===== config.mk =====
export PLATFORM = asap7
export DESIGN_NAME = c5_mem_arbiter
export DESIGN_NICKNAME = d
export VERILOG_FILES = /design/src/rtl/c5_mem_arbiter.sv
export SDC_FILE = /design/constraint.sdc
export NUM_CORES = 1
export LEC_CHECK = 0
export ABC_AREA = 1
export BUFFER_PORTS_ARGS = -buffer_cell BUFx3_ASAP7_75t_R
export CAP_MARGIN = 10
export CORE_ASPECT_RATIO = 0.5
export CORE_UTILIZATION = 30
export CORNER = BC
export CTS_CLUSTER_SIZE = 25
export DETAILED_ROUTE_END_ITERATION = 16
export GPL_ROUTABILITY_DRIVEN = 0
export HOLD_SLACK_MARGIN = 8.0
export PLACE_DENSITY = 0.78
export RECOVER_POWER = 100
export SYNTH_ARGS = -nofsm -noshare
export SYNTH_HDL_FRONTEND = slang
export SYNTH_SLANG_ARGS = --single-unit

===== constraint.sdc =====
# times in ps, capacitances in fF
create_clock -name I_clk -period 335 [get_ports I_clk]
set_clock_uncertainty 15 [all_clocks]
set_input_delay 33.5 -clock I_clk [delete_from_list [all_inputs] [get_ports I_clk]]
set_output_delay 33.5 -clock I_clk [all_outputs]
set_load 1 [all_outputs]

===== src/rtl/c5_mem_arbiter.sv =====
// Two-master arbiter for the c5 memory port: the CPU owns the bus by default and
// master 1 borrows it for one access by pausing the CPU, after a minimum CPU run.
module c5_mem_arbiter #(
    parameter int CPU_SLOTS = 4
) (
    input  logic        I_clk,
    input  logic        I_rst,
    input  logic [31:2] I_cpu_address,
    input  logic [3:0]  I_cpu_byte_we,
    input  logic [31:0] I_cpu_data_w,
    output logic [31:0] O_cpu_data_r,
    output logic        O_cpu_pause,
    input  logic        I_m1_req,
    input  logic [31:2] I_m1_address,
    input  logic [3:0]  I_m1_byte_we,
    input  logic [31:0] I_m1_data_w,
    output logic        O_m1_ack,
    output logic [31:0] O_m1_data_r,
    output logic        O_m1_grant,
    output logic [31:2] O_mem_address,
    output logic [3:0]  O_mem_byte_we,
    output logic [31:0] O_mem_data_w,
    input  logic [31:0] I_mem_data_r,
    input  logic        I_mem_pause
);

    localparam int CNT_W = (CPU_SLOTS < 1) ? 1 : $clog2(CPU_SLOTS + 1);
    localparam logic [CNT_W-1:0] SLOT_MAX = CNT_W'(CPU_SLOTS);

    typedef enum logic [1:0] {
        S_CPU,
        S_M1_ADDR,
        S_M1_DATA
    } state_t;

    state_t           r_state;
    state_t           w_stateNext;
    logic [CNT_W-1:0] r_cnt;
    logic [CNT_W-1:0] w_cntNext;

    always_ff @(posedge I_clk) begin
        if (I_rst) begin
            r_state <= S_CPU;
            r_cnt   <= '0;
        end else begin
            r_state <= w_stateNext;
            r_cnt   <= w_cntNext;
        end
    end

    // The counter only saturates upward, so equality with SLOT_MAX means the CPU run is long enough.
    always_comb begin
        w_stateNext   = r_state;
        w_cntNext     = r_cnt;
        O_mem_address = I_cpu_address;
        O_mem_byte_we = I_cpu_byte_we;
        O_mem_data_w  = I_cpu_data_w;
        O_cpu_pause   = I_mem_pause;
        O_m1_grant    = 1'b0;
        O_m1_ack      = 1'b0;
        case (r_state)
            S_CPU: begin
                if (!I_mem_pause) begin
                    if (r_cnt != SLOT_MAX) begin
                        w_cntNext = r_cnt + 1'b1;
                    end
                    if (I_m1_req && (r_cnt == SLOT_MAX)) begin
                        w_stateNext = S_M1_ADDR;
                    end
                end
            end
            S_M1_ADDR: begin
                O_mem_address = I_m1_address;
                O_mem_byte_we = I_m1_byte_we;
                O_mem_data_w  = I_m1_data_w;
                O_cpu_pause   = 1'b1;
                O_m1_grant    = 1'b1;
                if (!I_mem_pause) begin
                    w_stateNext = S_M1_DATA;
                end
            end
            S_M1_DATA: begin
                // Re-present the stalled CPU access as a read so nothing is written twice.
                O_mem_byte_we = 4'b0000;
                O_cpu_pause   = 1'b1;
                O_m1_grant    = 1'b1;
                O_m1_ack      = 1'b1;
                w_stateNext   = S_CPU;
                w_cntNext     = '0;
            end
            default: begin
                w_stateNext = S_CPU;
                w_cntNext   = '0;
            end
        endcase
    end

    assign O_cpu_data_r = I_mem_data_r;
    assign O_m1_data_r  = I_mem_data_r;

endmodule

==> summary.md, run 1 <==
| Metric | Value |
|---|---|
| Status | completed |
| Root buf cell | BUFx4 |
| WL M3 | 344 um |
| Data required, critical path | 287 ps |
| CTS sink count | 5 |
| H-tree Lvls | 1 |
| Fin util | 46.2% |
| Largest net degree at the start of global routing | 63 |
| Mapped Cells | 268 |
| M2 WL | 298 um |
| Total Die Area | approximately 130 um^2 |
| Sequential share of the synthesized area | 5.75% |
| Setup Viol. Count Final | 0 |
| Die width | 15.0 um |
| Min Tclk post-route | 294 ps |
| Hold WS | 10.3 ps |
| Ports | 301 |
| CP max stage cell | DFFHQNx2 |
| Final Max Slew Viols | 0 |
| Net Sw Power | 0.0000418 W |
| Int Pwr | ~0.00012 W |
| #FFs+latches synth | 5 |
| Syn_nets | 436 |
| Cell Rows | 23 |
| Sw frac | 25.6% |
| Final-layout fill cell count | 458 |
| Gr usage total | 8.76% |
| Via count | 2864 |
| Drt via density | 6.52 |
| Clock Path Buffers | 2 |
| Worst-skew pair later-pin latency | ~34 ps |
| Hold path startpoint | I_mem_pause |
| Sequential power share | 15.8% |
| Top routing layer used | M6 |
| Vias in the first global route | 2830 |
| WL final | between 900 and 1000 um |
| 1st-iter DRT viols | 40 |
| Core area | slightly above 80 um^2 |
| Routed length per instance | 2.26 um |
| Pwr dens | 4390 nW/um^2 |
| FMAX | 3.40 GHz |
| Cell Area, Synth | about 25 um^2 |
| Synthesized area per cell | 0.0947 um^2 |
| Inserted Diodes | 0 |
| Hold Path Class | in2reg |
| Crit Path Category | reg2out |
| Worst setup startpoint | r_state[1] |
| IO Port Bufs | 204 |
| First-pass GRT wire length | 1420 um |
| Final nets | 562 |
| Post-route ant nets | 0 |
| WL M4 | 126 um |
| CTS tree | done |
| Pleak | between 20 and 25 nW |
| Place WS | 91.8 ps |
| MaxCap Viol Count | 0 |
| Launch point of the worst reg-to-reg path | r_state[1] |
| Crit start category | register |
| Clock Power Share | 21.8% |
| Synth cell types | 24 |
| Crit end category | output port |
| Global route overflow | 0 |
| Peak supply drop | 0.00204 V |
| Worst-Margin Slew | 92.1 ps |
| Rel. slew slack | 71.2% |
| Synthesis-to-layout area growth | 46.4% |
| Final Hold Viols | 0 |
| PnR worst setup slack | roughly 40 ps |
| Post-CTS resize count | 0 |
| Initial Utilization | 31.5% |
| Syn. warnings | 1 |
| DRC violations left | 0 |
| Clock-pin transition on the worst setup and hold timing paths | 9 ps |
| Layout cell share with drive strength beyond 1 | 71.0% |
| Final setup TNS | 0 ps |
| RSZ-0062 raised after global routing | no |
| Worst-path cell chain | INVx5 -> NOR2x1 -> INVx6 -> AO21x2 -> BUFx2 |
| Die height | 8.50 um |
| Power, Total | 0.000163 W |
| Tcrit/Tclk final | between 80% and 90% |
| Num CTS Buffers | 3 |
| Slowest stage delay, CP | 78 ps |
| Comb pwr share | 62.4% |
| Drt pass-1 iters | 3 |
| Detailed placer's ending HPWL | just over 800 um |
| CP Max Fanout | 62 |
| Critical path arrival | 245 ps |
==> what timing repair did <==
| item | CTS | global route |
|---|---|---|
| hold buffers | 2 | 0 |
| endpoints found under the hold margin | 5 | 0 |
| setup buffers | 0 | 0 |
==> layout by cell type, fill, tap and decap left out <==
cell / Yosys / final
AOI211x1: 1 / 1
AND2x2: 1 / 1
INVx5: 1 / 1
NOR3x1: 1 / 1
INVx1: 10 / 10
BUFx4: 0 / 3
OA211x2: 1 / 1
AO22x1: 4 / 4
DFFHQNx1: 5 / 4
INVx3: 1 / 1
AND3x1: 62 / 62
AOI21x1: 6 / 6
DFFHQNx2: 0 / 1
BUFx2: 70 / 68
NAND2x1: 8 / 8
INVx6: 1 / 1
OAI21x1: 4 / 4
NAND3x1: 2 / 2
NOR2x1: 7 / 9
AO21x1: 2 / 2
AND4x1: 1 / 1
BUFx3: 8 / 140
AO21x2: 60 / 60
OR2x2: 1 / 1
BUFx6f: 9 / 1
==> critical path: cells and delay by family (launching register included) <==
family | cells | cell delay, ps
simple gates | 1 | 27
flops | 1 | 78
buf+inv | 3 | 63
compound gates | 1 | 27
==> power by group through the flow <==
stage          sequential [W]  combinational (W)   clock, W
2_1_floorplan       0.0000257          0.0000513          0
3_3_place_gp        0.0000262           0.000109          0
3_5_place_dp        0.0000263           0.000109          0
4_1_cts             0.0000257           0.000110  0.0000358
5_1_grt             0.0000258           0.000106  0.0000371
6_report            0.0000257           0.000102  0.0000355
==> cell usage after synthesis (all sizes together) <==
cell type | n | area (um^2)
AND4 | 1 | 0.102
OA211 | 1 | 0.117
AO21 | 62 | 6.30
BUF | 87 | 7.12
AND3 | 62 | 5.42
AND2 | 1 | 0.0875
AOI211 | 1 | 0.175
NAND2 | 8 | 0.700
INV | 13 | 0.729
AO22 | 4 | 0.525
NOR2 | 9 | 0.904
NAND3 | 2 | 0.321
AOI21 | 6 | 0.700
OAI21 | 4 | 0.467
DFFHQN | 5 | 1.46
OR2 | 1 | 0.0875
NOR3 | 1 | 0.160
==> per-stage QoR <==
| stage | std cells | instance area (um^2) |
|---|---|---|
| 6_report | 439 | 37.1 |
| 5_1_grt | 439 | 37.1 |
| 4_1_cts | 439 | 38.2 |
| 3_5_place_dp | 433 | 37.7 |
| 3_3_place_gp | 433 | 37.7 |
| 2_1_floorplan | 268 | 25.4 |
==> routing by layer <==
layer / GRT usage (%) / up-vias
M4: 5.26 / 208
M5: 7.40 / 49
M7: 0 / -
M2: 16.6 / 1228
M6: 2.35 / 0
M3: 13.4 / 275
M1: - / 1104
==> flip-flops by register name (all words and copies together) (netlist names) <==
name and count:
r_state 2, r_cnt 3
==> worst paths after layout <==
kind / to / slack [ps] / cells after the start
setup / recovery: O_mem_address[6] / 41 / 5
hold reg to reg: r_cnt[0] / 50 / 3
hold / removal: r_state[1] / 10 / 3
setup reg to reg: r_cnt[1] / 111 / 6
==> area by class of cell <==
cell class              instances  area [um^2]  share of cell area (%)
repair buffers                208         17.3                    46.5
multi-input cells             163         16.0                    42.9
flip-flops and latches          5         1.47                    3.96
well taps                      46         1.34                    3.61
inverters                      13        0.729                    1.96
clock buffers                   4        0.379                    1.02
==> cell families (layout without fill, tap and decap cells) <==
| family | count (synthesis) | after routing | synth area share (%) |
|---|---|---|---|
| flops | 5 | 5 | 5.75 |
| buf+inv | 100 | 225 | 30.9 |
| simple gates | 85 | 85 | 30.7 |
| compound gates | 78 | 78 | 32.6 |
No activity file was read; power rests on OpenSTA's default activity.
==> inputs of run 2 (changes only) <==
==> constraint.sdc (replaced) <==
# times in ps, capacitances in fF
create_clock -name I_clk -period 320 [get_ports I_clk]
set_clock_uncertainty 15 [all_clocks]
set_input_delay 32 -clock I_clk [delete_from_list [all_inputs] [get_ports I_clk]]
set_output_delay 32 -clock I_clk [all_outputs]
set_load 10 [all_outputs]
==> run 2 against run 1 <==
  * Critical path depth did not move
  * Sequential power rose by 5%
  * Sequential share of layout area fell by 0.064 points
  * Worst hold slack got worse by 0.75 ps
  * Via count rose by 4.7%
  * Combinational power rose by 67%
  * Routed wire length fell by 1.1%
  * Setup slack got worse by 18 ps
  * First-iteration DRC count rose by 2.5%
  * Clock power barely moved
  * Critical path type unchanged
==> summary.md, run 2 (synthesis gave the netlist of run 1 again) <==
| Metric | Value |
|---|---|
| Final Max Slew Viols | 0 (unchanged) |
| MaxCap Viol Count | 0 (unchanged) |
| CTS Hold Buffers Added | 2 (unchanged) |
| Inserted Diodes | 0 (unchanged) |
| WL final | 982 um (-1.1%) |
| Cell Rows | 23 (unchanged) |
| Critical path arrival | 250 ps (+5 ps) |
| Min Tclk post-route | 297 ps |
| Area post-placement | 37.8 um^2 (+0.23%) |
| Sequential power share | 11.6% (-4.2 points) |
| Total Die Area | 128 um^2 (unchanged) |
| Cell count of the worst reg-to-reg path | 5 (-1) |
| Final nets | 563 (+0.18%) |
| Worst-skew pair later-pin latency | 33 ps (about the same) |
| Die width | 15.0 um (unchanged) |
| Setup Viol. Count Final | 0 (unchanged) |
| CTS sink count | 5 (unchanged) |
| Reg area | 1.46 um^2 (-0.99%) |
| Global route overflow | 0 (unchanged) |
| Detailed placer's ending HPWL | 828 um (-0.42%) |
| CTS tree | done |
| Post-route ant nets | 0 (unchanged) |
| Via count | 2999 (+4.7%) |
| Pleak | 24.7 nW (+0.77%) |
| Multi-input gate area | 16.0 um^2 (+0.37%) |
| 1st-iter DRT viols | 41 (+2.5%) |
| Pwr dens | 6220 nW/um^2 (+42%) |
| Comb pwr share | 73.0% (+11 points) |
| IO Port Bufs | 204 (unchanged) |
| Fin util | 46.4% (+0.29 points) |
| Gr usage total | 8.57% (-0.19 points) |
| Commonest non-fill, non-tap cells in the layout | 151 x BUFx3, 62 x AND3x1, 60 x AO21x2 |
| Net Sw Power | 0.000103 W (+150%) |
| Hold depth | 3 (unchanged) |
| Clock Power Share | 15.4% (-6.4 points) |
| Final-layout fill cell count | 481 (+5.0%) |
| Core area | 80.5 um^2 (unchanged) |
| Biggest registers after layout | r_cnt (3), r_state (2) |
| Clock-pin transition on the worst setup and hold timing paths | 8 ps (about the same) |
| Number of flip-flops under the largest register name | 3 (unchanged) |
| Status | completed |
| DRC violations left | 0 (unchanged) |
| Hold WS | 9.55 ps (-0.751 ps) |
| Routed length per instance | 2.23 um (-1.3%) |
| Commonest non-fill, non-tap cell in the layout | BUFx3 |
| Drt pass-1 iters | 3 (unchanged) |
| CP Max Fanout | 35 (-44%) |
| Tcrit/Tclk final | between 90% and 100% |
| Sw frac | 44.4% (+19 points) |
| Final Hold Viols | 0 (unchanged) |
| Crit start category | register |
| WL M3 | 344 um (unchanged) |
| Drt via density | 6.82 (+4.5%) |
| FMAX | 3.36 GHz |
| Final setup TNS | 0 ps (unchanged) |
| Fin area | 37.4 um^2 (+0.63%) |
| Layout cell share with drive strength beyond 1 | 71.1% (+0.074 points) |
| Hold Path Class | in2reg |
| Ports | 301 (unchanged) |
| Setup bufs post-CTS | 0 (unchanged) |
| Root buf cell | BUFx4 |
| Largest net degree at the start of global routing | 63 (unchanged) |
| Post-CTS resize count | 0 (unchanged) |
| First-pass GRT wire length | 1390 um (-2.2%) |
| Worst-Margin Slew | 111 ps (+19.3 ps) |
| Vias in the first global route | 2866 (+1.3%) |
| Crit end category | output port |
| Rel. slew slack | 65.2% (-6.0 points) |
| Die height | 8.50 um (unchanged) |
| M2 WL | 301 um (+1.0%) |
| WL M4 | 120 um (-4.8%) |
| Clock Path Buffers | 2 (unchanged) |
| RSZ-0062 raised after global routing | no |
| Initial Utilization | 31.5% (unchanged) |
| Crit Path Category | reg2out |
| Synthesis-to-layout area growth | 47.4% |
| Num CTS Buffers | 3 (unchanged) |
| Data required, critical path | 273 ps (-13 ps) |
| Int Pwr | 0.000129 W (+6.5%) |
| Reg with most FFs | r_cnt |
| Peak supply drop | 0.00177 V (-13%) |
| H-tree Lvls | 1 (unchanged) |
run 2: cell types whose count changed in the layout (fill, tap and decap cells not counted), sizes merged:
| cell | delta |
|---|---|
| BUF | +1 |
run 2: worst paths after layout:
| path | from | endpoint | slack, ps |
|---|---|---|---|
| max | r_state[1] | O_mem_byte_we[1] | 23 |
| min | I_mem_pause | r_state[1] | 10 |
| max reg2reg | r_state[0] | r_cnt[2] | 147 |
| min reg2reg | r_cnt[1] | r_cnt[0] | 50 |
run 2: area by class of cell:
| class | instances | share of cell area [%] |
|---|---|---|
| timing repair buffer | 209 | 46.8 |
| multi-input combinational | 163 | 42.8 |
| sequential | 5 | 3.90 |
| tap | 46 | 3.59 |
| inverter | 13 | 1.83 |
| clock buffer | 4 | 1.01 |
run 2: stage by stage:
stage	setup WS (ps)	cells	total power (W)
detailed placement	84.3	434	0.000204
floorplan	101	268	0.000196
global placement	86.5	434	0.000204
CTS	48.2	440	0.000240
global route	18.9	440	0.000238
finish	22.8	440	0.000232
run 2: routing by layer:
metal	vias up	global-route usage, %	share of wire [%]
M1	1106	-	-
M2	1317	17.0	31
M3	305	13.4	35
M4	225	3.85	12
M5	46	7.19	19
M6	0	2.35	2.6
M7	-	0	0
run 2: critical path, cell delays in order, from the launching register on:
cell      delay [ps]
DFFHQNx1          68
BUFx3             44
NOR2x1            23
NOR2x1            23
AO22x1            21
BUFx2             27
run 2: power groups by stage:
stage	registers, W	clock network, W	logic (W)
6_report	0.0000270	0.0000357	0.000170
2_1_floorplan	0.0000269	0	0.000169
3_5_place_dp	0.0000275	0	0.000176
5_1_grt	0.0000270	0.0000371	0.000174
3_3_place_gp	0.0000275	0	0.000176
4_1_cts	0.0000269	0.0000359	0.000177
==> inputs of run 3 (changes only) <==
- PLACE_DENSITY: 0.78 -> 0.89
==> run 3 against run 2 <==
  * Cell count decreased by 0.23%
  * Via count barely moved
  * Fmax barely moved
  * First-iteration DRC count rose by 71%
  * Global-route usage is 0.092 points lower
  * Sequential power about the same
  * Cell area decreased by 0.39%
  * Sequential share of layout area is essentially flat
  * Utilization decreased by 0.18 points
  * Worst hold slack lost 0.31 ps
==> summary.md, run 3 (synthesis gave the netlist of run 1 again) <==
| Metric | Value |
|---|---|
| CTS sink count | 5 (unchanged) |
| Clock Path Buffers | 2 (unchanged) |
| 1st-iter DRT viols | 70 (+71%) |
| Final setup TNS | 0 ps (unchanged) |
| Status | completed |
| Data required, critical path | 273 ps (about the same) |
| CTS tree | done |
| Post-route ant nets | 0 (unchanged) |
| Hold Path Class | in2reg |
| Slowest stage delay, CP | 53 ps (-14 ps) |
| DRC violations left | 0 (unchanged) |
| Via count | 3001 (+0.067%) |
| Die width | 15.0 um (unchanged) |
| Commonest non-fill, non-tap cells in the layout | 138 x BUFx3, 69 x BUFx2, 62 x AND3x1 |
| Worst-skew pair later-pin latency | 33 ps (about the same) |
| CP Buf/Inv Count | 2 (unchanged) |
| Drt pass-1 iters | 4 (+1) |
| Setup Viol. Count Final | 0 (unchanged) |
| CP Max Fanout | 62 (+77%) |
| Number of flip-flops under the largest register name | 3 (unchanged) |
| Initial Utilization | 31.5% (unchanged) |
| Rel. slew slack | 57.7% (-7.5 points) |
| Die height | 8.50 um (unchanged) |
| WL final | 945 um (-3.8%) |
| Area post-placement | 37.7 um^2 (about the same) |
| Clock-pin transition on the worst setup and hold timing paths | 8 ps (about the same) |
| Cell family with most CP delay | flip-flops |
| H-tree Lvls | 1 (unchanged) |
| Hold WS | 9.24 ps (-0.315 ps) |
| Post-CTS resize count | 0 (unchanged) |
| MaxCap Viol Count | 0 (unchanged) |
| Pleak | 24.6 nW (-0.24%) |
| Worst-path cell chain | NOR2x1 -> INVx6 -> AO21x2 -> BUFx2 |
| Commonest non-fill, non-tap cell in the layout | BUFx3 |
| Total Die Area | 128 um^2 (unchanged) |
| Final nets | 562 (-0.18%) |
| Root buf cell | BUFx4 |
| Inserted Diodes | 0 (unchanged) |
| Ports | 301 (unchanged) |
| RSZ-0062 raised after global routing | no |
| Critical path arrival | 250 ps (about the same) |
| Crit start category | register |
| Largest net degree at the start of global routing | 70 (+11%) |
| Global route overflow | 0 (unchanged) |
| Cell Rows | 23 (unchanged) |
| First-pass GRT wire length | 1390 um (+0.22%) |
| Gr usage total | 8.48% (-0.092 points) |
| Num CTS Buffers | 3 (unchanged) |
| Final-layout fill cell count | 481 (unchanged) |
| Drt via density | 6.84 (+0.29%) |
| Biggest registers after layout | r_cnt (3), r_state (2) |
| Min Tclk post-route | 297 ps (-0.0521 ps) |
| Synthesis-to-layout area growth | 46.8% |
| FMAX | 3.37 GHz (about the same) |
| Peak supply drop | 0.00183 V (+3.0%) |
| Final Max Slew Viols | 0 (unchanged) |
| Pwr dens | 6230 nW/um^2 (+0.16%) |
| Fin area | 37.2 um^2 (-0.39%) |
| Layout cell share with drive strength beyond 1 | 71.0% (-0.074 points) |
| Routed length per instance | 2.15 um (-3.5%) |
| IO Port Bufs | 204 (unchanged) |
| Core area | 80.5 um^2 (unchanged) |
| Crit end category | output port |
| Crit Path Category | reg2out |
| Vias in the first global route | 3006 (+4.9%) |
| Detailed placer's ending HPWL | 779 um (-5.8%) |
| CP max stage cell | DFFHQNx1 |
| Worst-Margin Slew | 135 ps (+24.1 ps) |
| Tcrit/Tclk final | 92.9% (about the same) |
| Reg with most FFs | r_cnt |
| Final Hold Viols | 0 (unchanged) |
run 3: changes by cell type in the layout (fill, tap and decap cells not counted), sizes merged:
cell and delta:
BUF -1
run 3: what timing repair did:
| action | in CTS | in global routing |
|---|---|---|
| endpoints found under the hold margin | 5 | 0 |
| setup buffers | 0 | 0 |
| hold buffers | 2 | 0 |
run 3: area by class of cell:
class / instances / area (um^2) / share of cell area, %
Timing Repair Buffer: 208 / 17.3 / 46.5
Multi-Input combinational cell: 163 / 16.0 / 43.0
Inverter: 13 / 0.729 / 1.96
Tap cell: 46 / 1.34 / 3.60
Clock buffer: 4 / 0.379 / 1.02
Sequential cell: 5 / 1.46 / 3.92
run 3: path summary, 6_finish.rpt:
| kind | start | slack (ps) | end | cells after the start |
|---|---|---|---|---|
| hold reg to reg | r_state[1] | 44 | r_cnt[0] | 3 |
| setup reg to reg | r_state[0] | 111 | r_cnt[2] | 6 |
| hold / removal | I_mem_pause | 9 | r_state[1] | 3 |
| setup / recovery | r_state[0] | 23 | O_mem_data_w[30] | 4 |
run 3: power by group:
| group | leakage, nW | total [W] | internal, W | switching, W |
|---|---|---|---|---|
| logic | 23.5 | 0.000169 | 0.0000768 | 0.0000917 |
| registers | 0.819 | 0.0000269 | 0.0000251 | 0.00000180 |
| clock network | 0.272 | 0.0000364 | 0.0000262 | 0.0000102 |
| total | 24.6 | 0.000232 | 0.000128 | 0.000104 |
run 3: stage by stage:
stage	utilization, %	setup slack, ps	power [W]	instances
3_3_place_gp	46.9	87.5	0.000203	433
4_1_cts	47.6	47.3	0.000241	439
2_1_floorplan	-	101	0.000196	268
5_1_grt	46.3	33.1	0.000239	439
3_5_place_dp	46.9	84.0	0.000204	433
6_report	46.3	22.9	0.000232	439
run 3: worst reg2reg max path: stages (launching register included):
cell	delay (ps)
DFFHQNx1	52
INVx3	36
BUFx6f	42
NOR2x1	23
AOI211x1	13
INVx1	11
AOI21x1	8
run 3: routing by layer:
layer	wire length (um)	global-route usage, %	vias to the layer above
M1	-	-	1104
M2	286	16.9	1342
M3	351	13.9	289
M4	99	2.77	208
M5	176	7.12	46
M6	29	2.64	12
M7	1	0	-
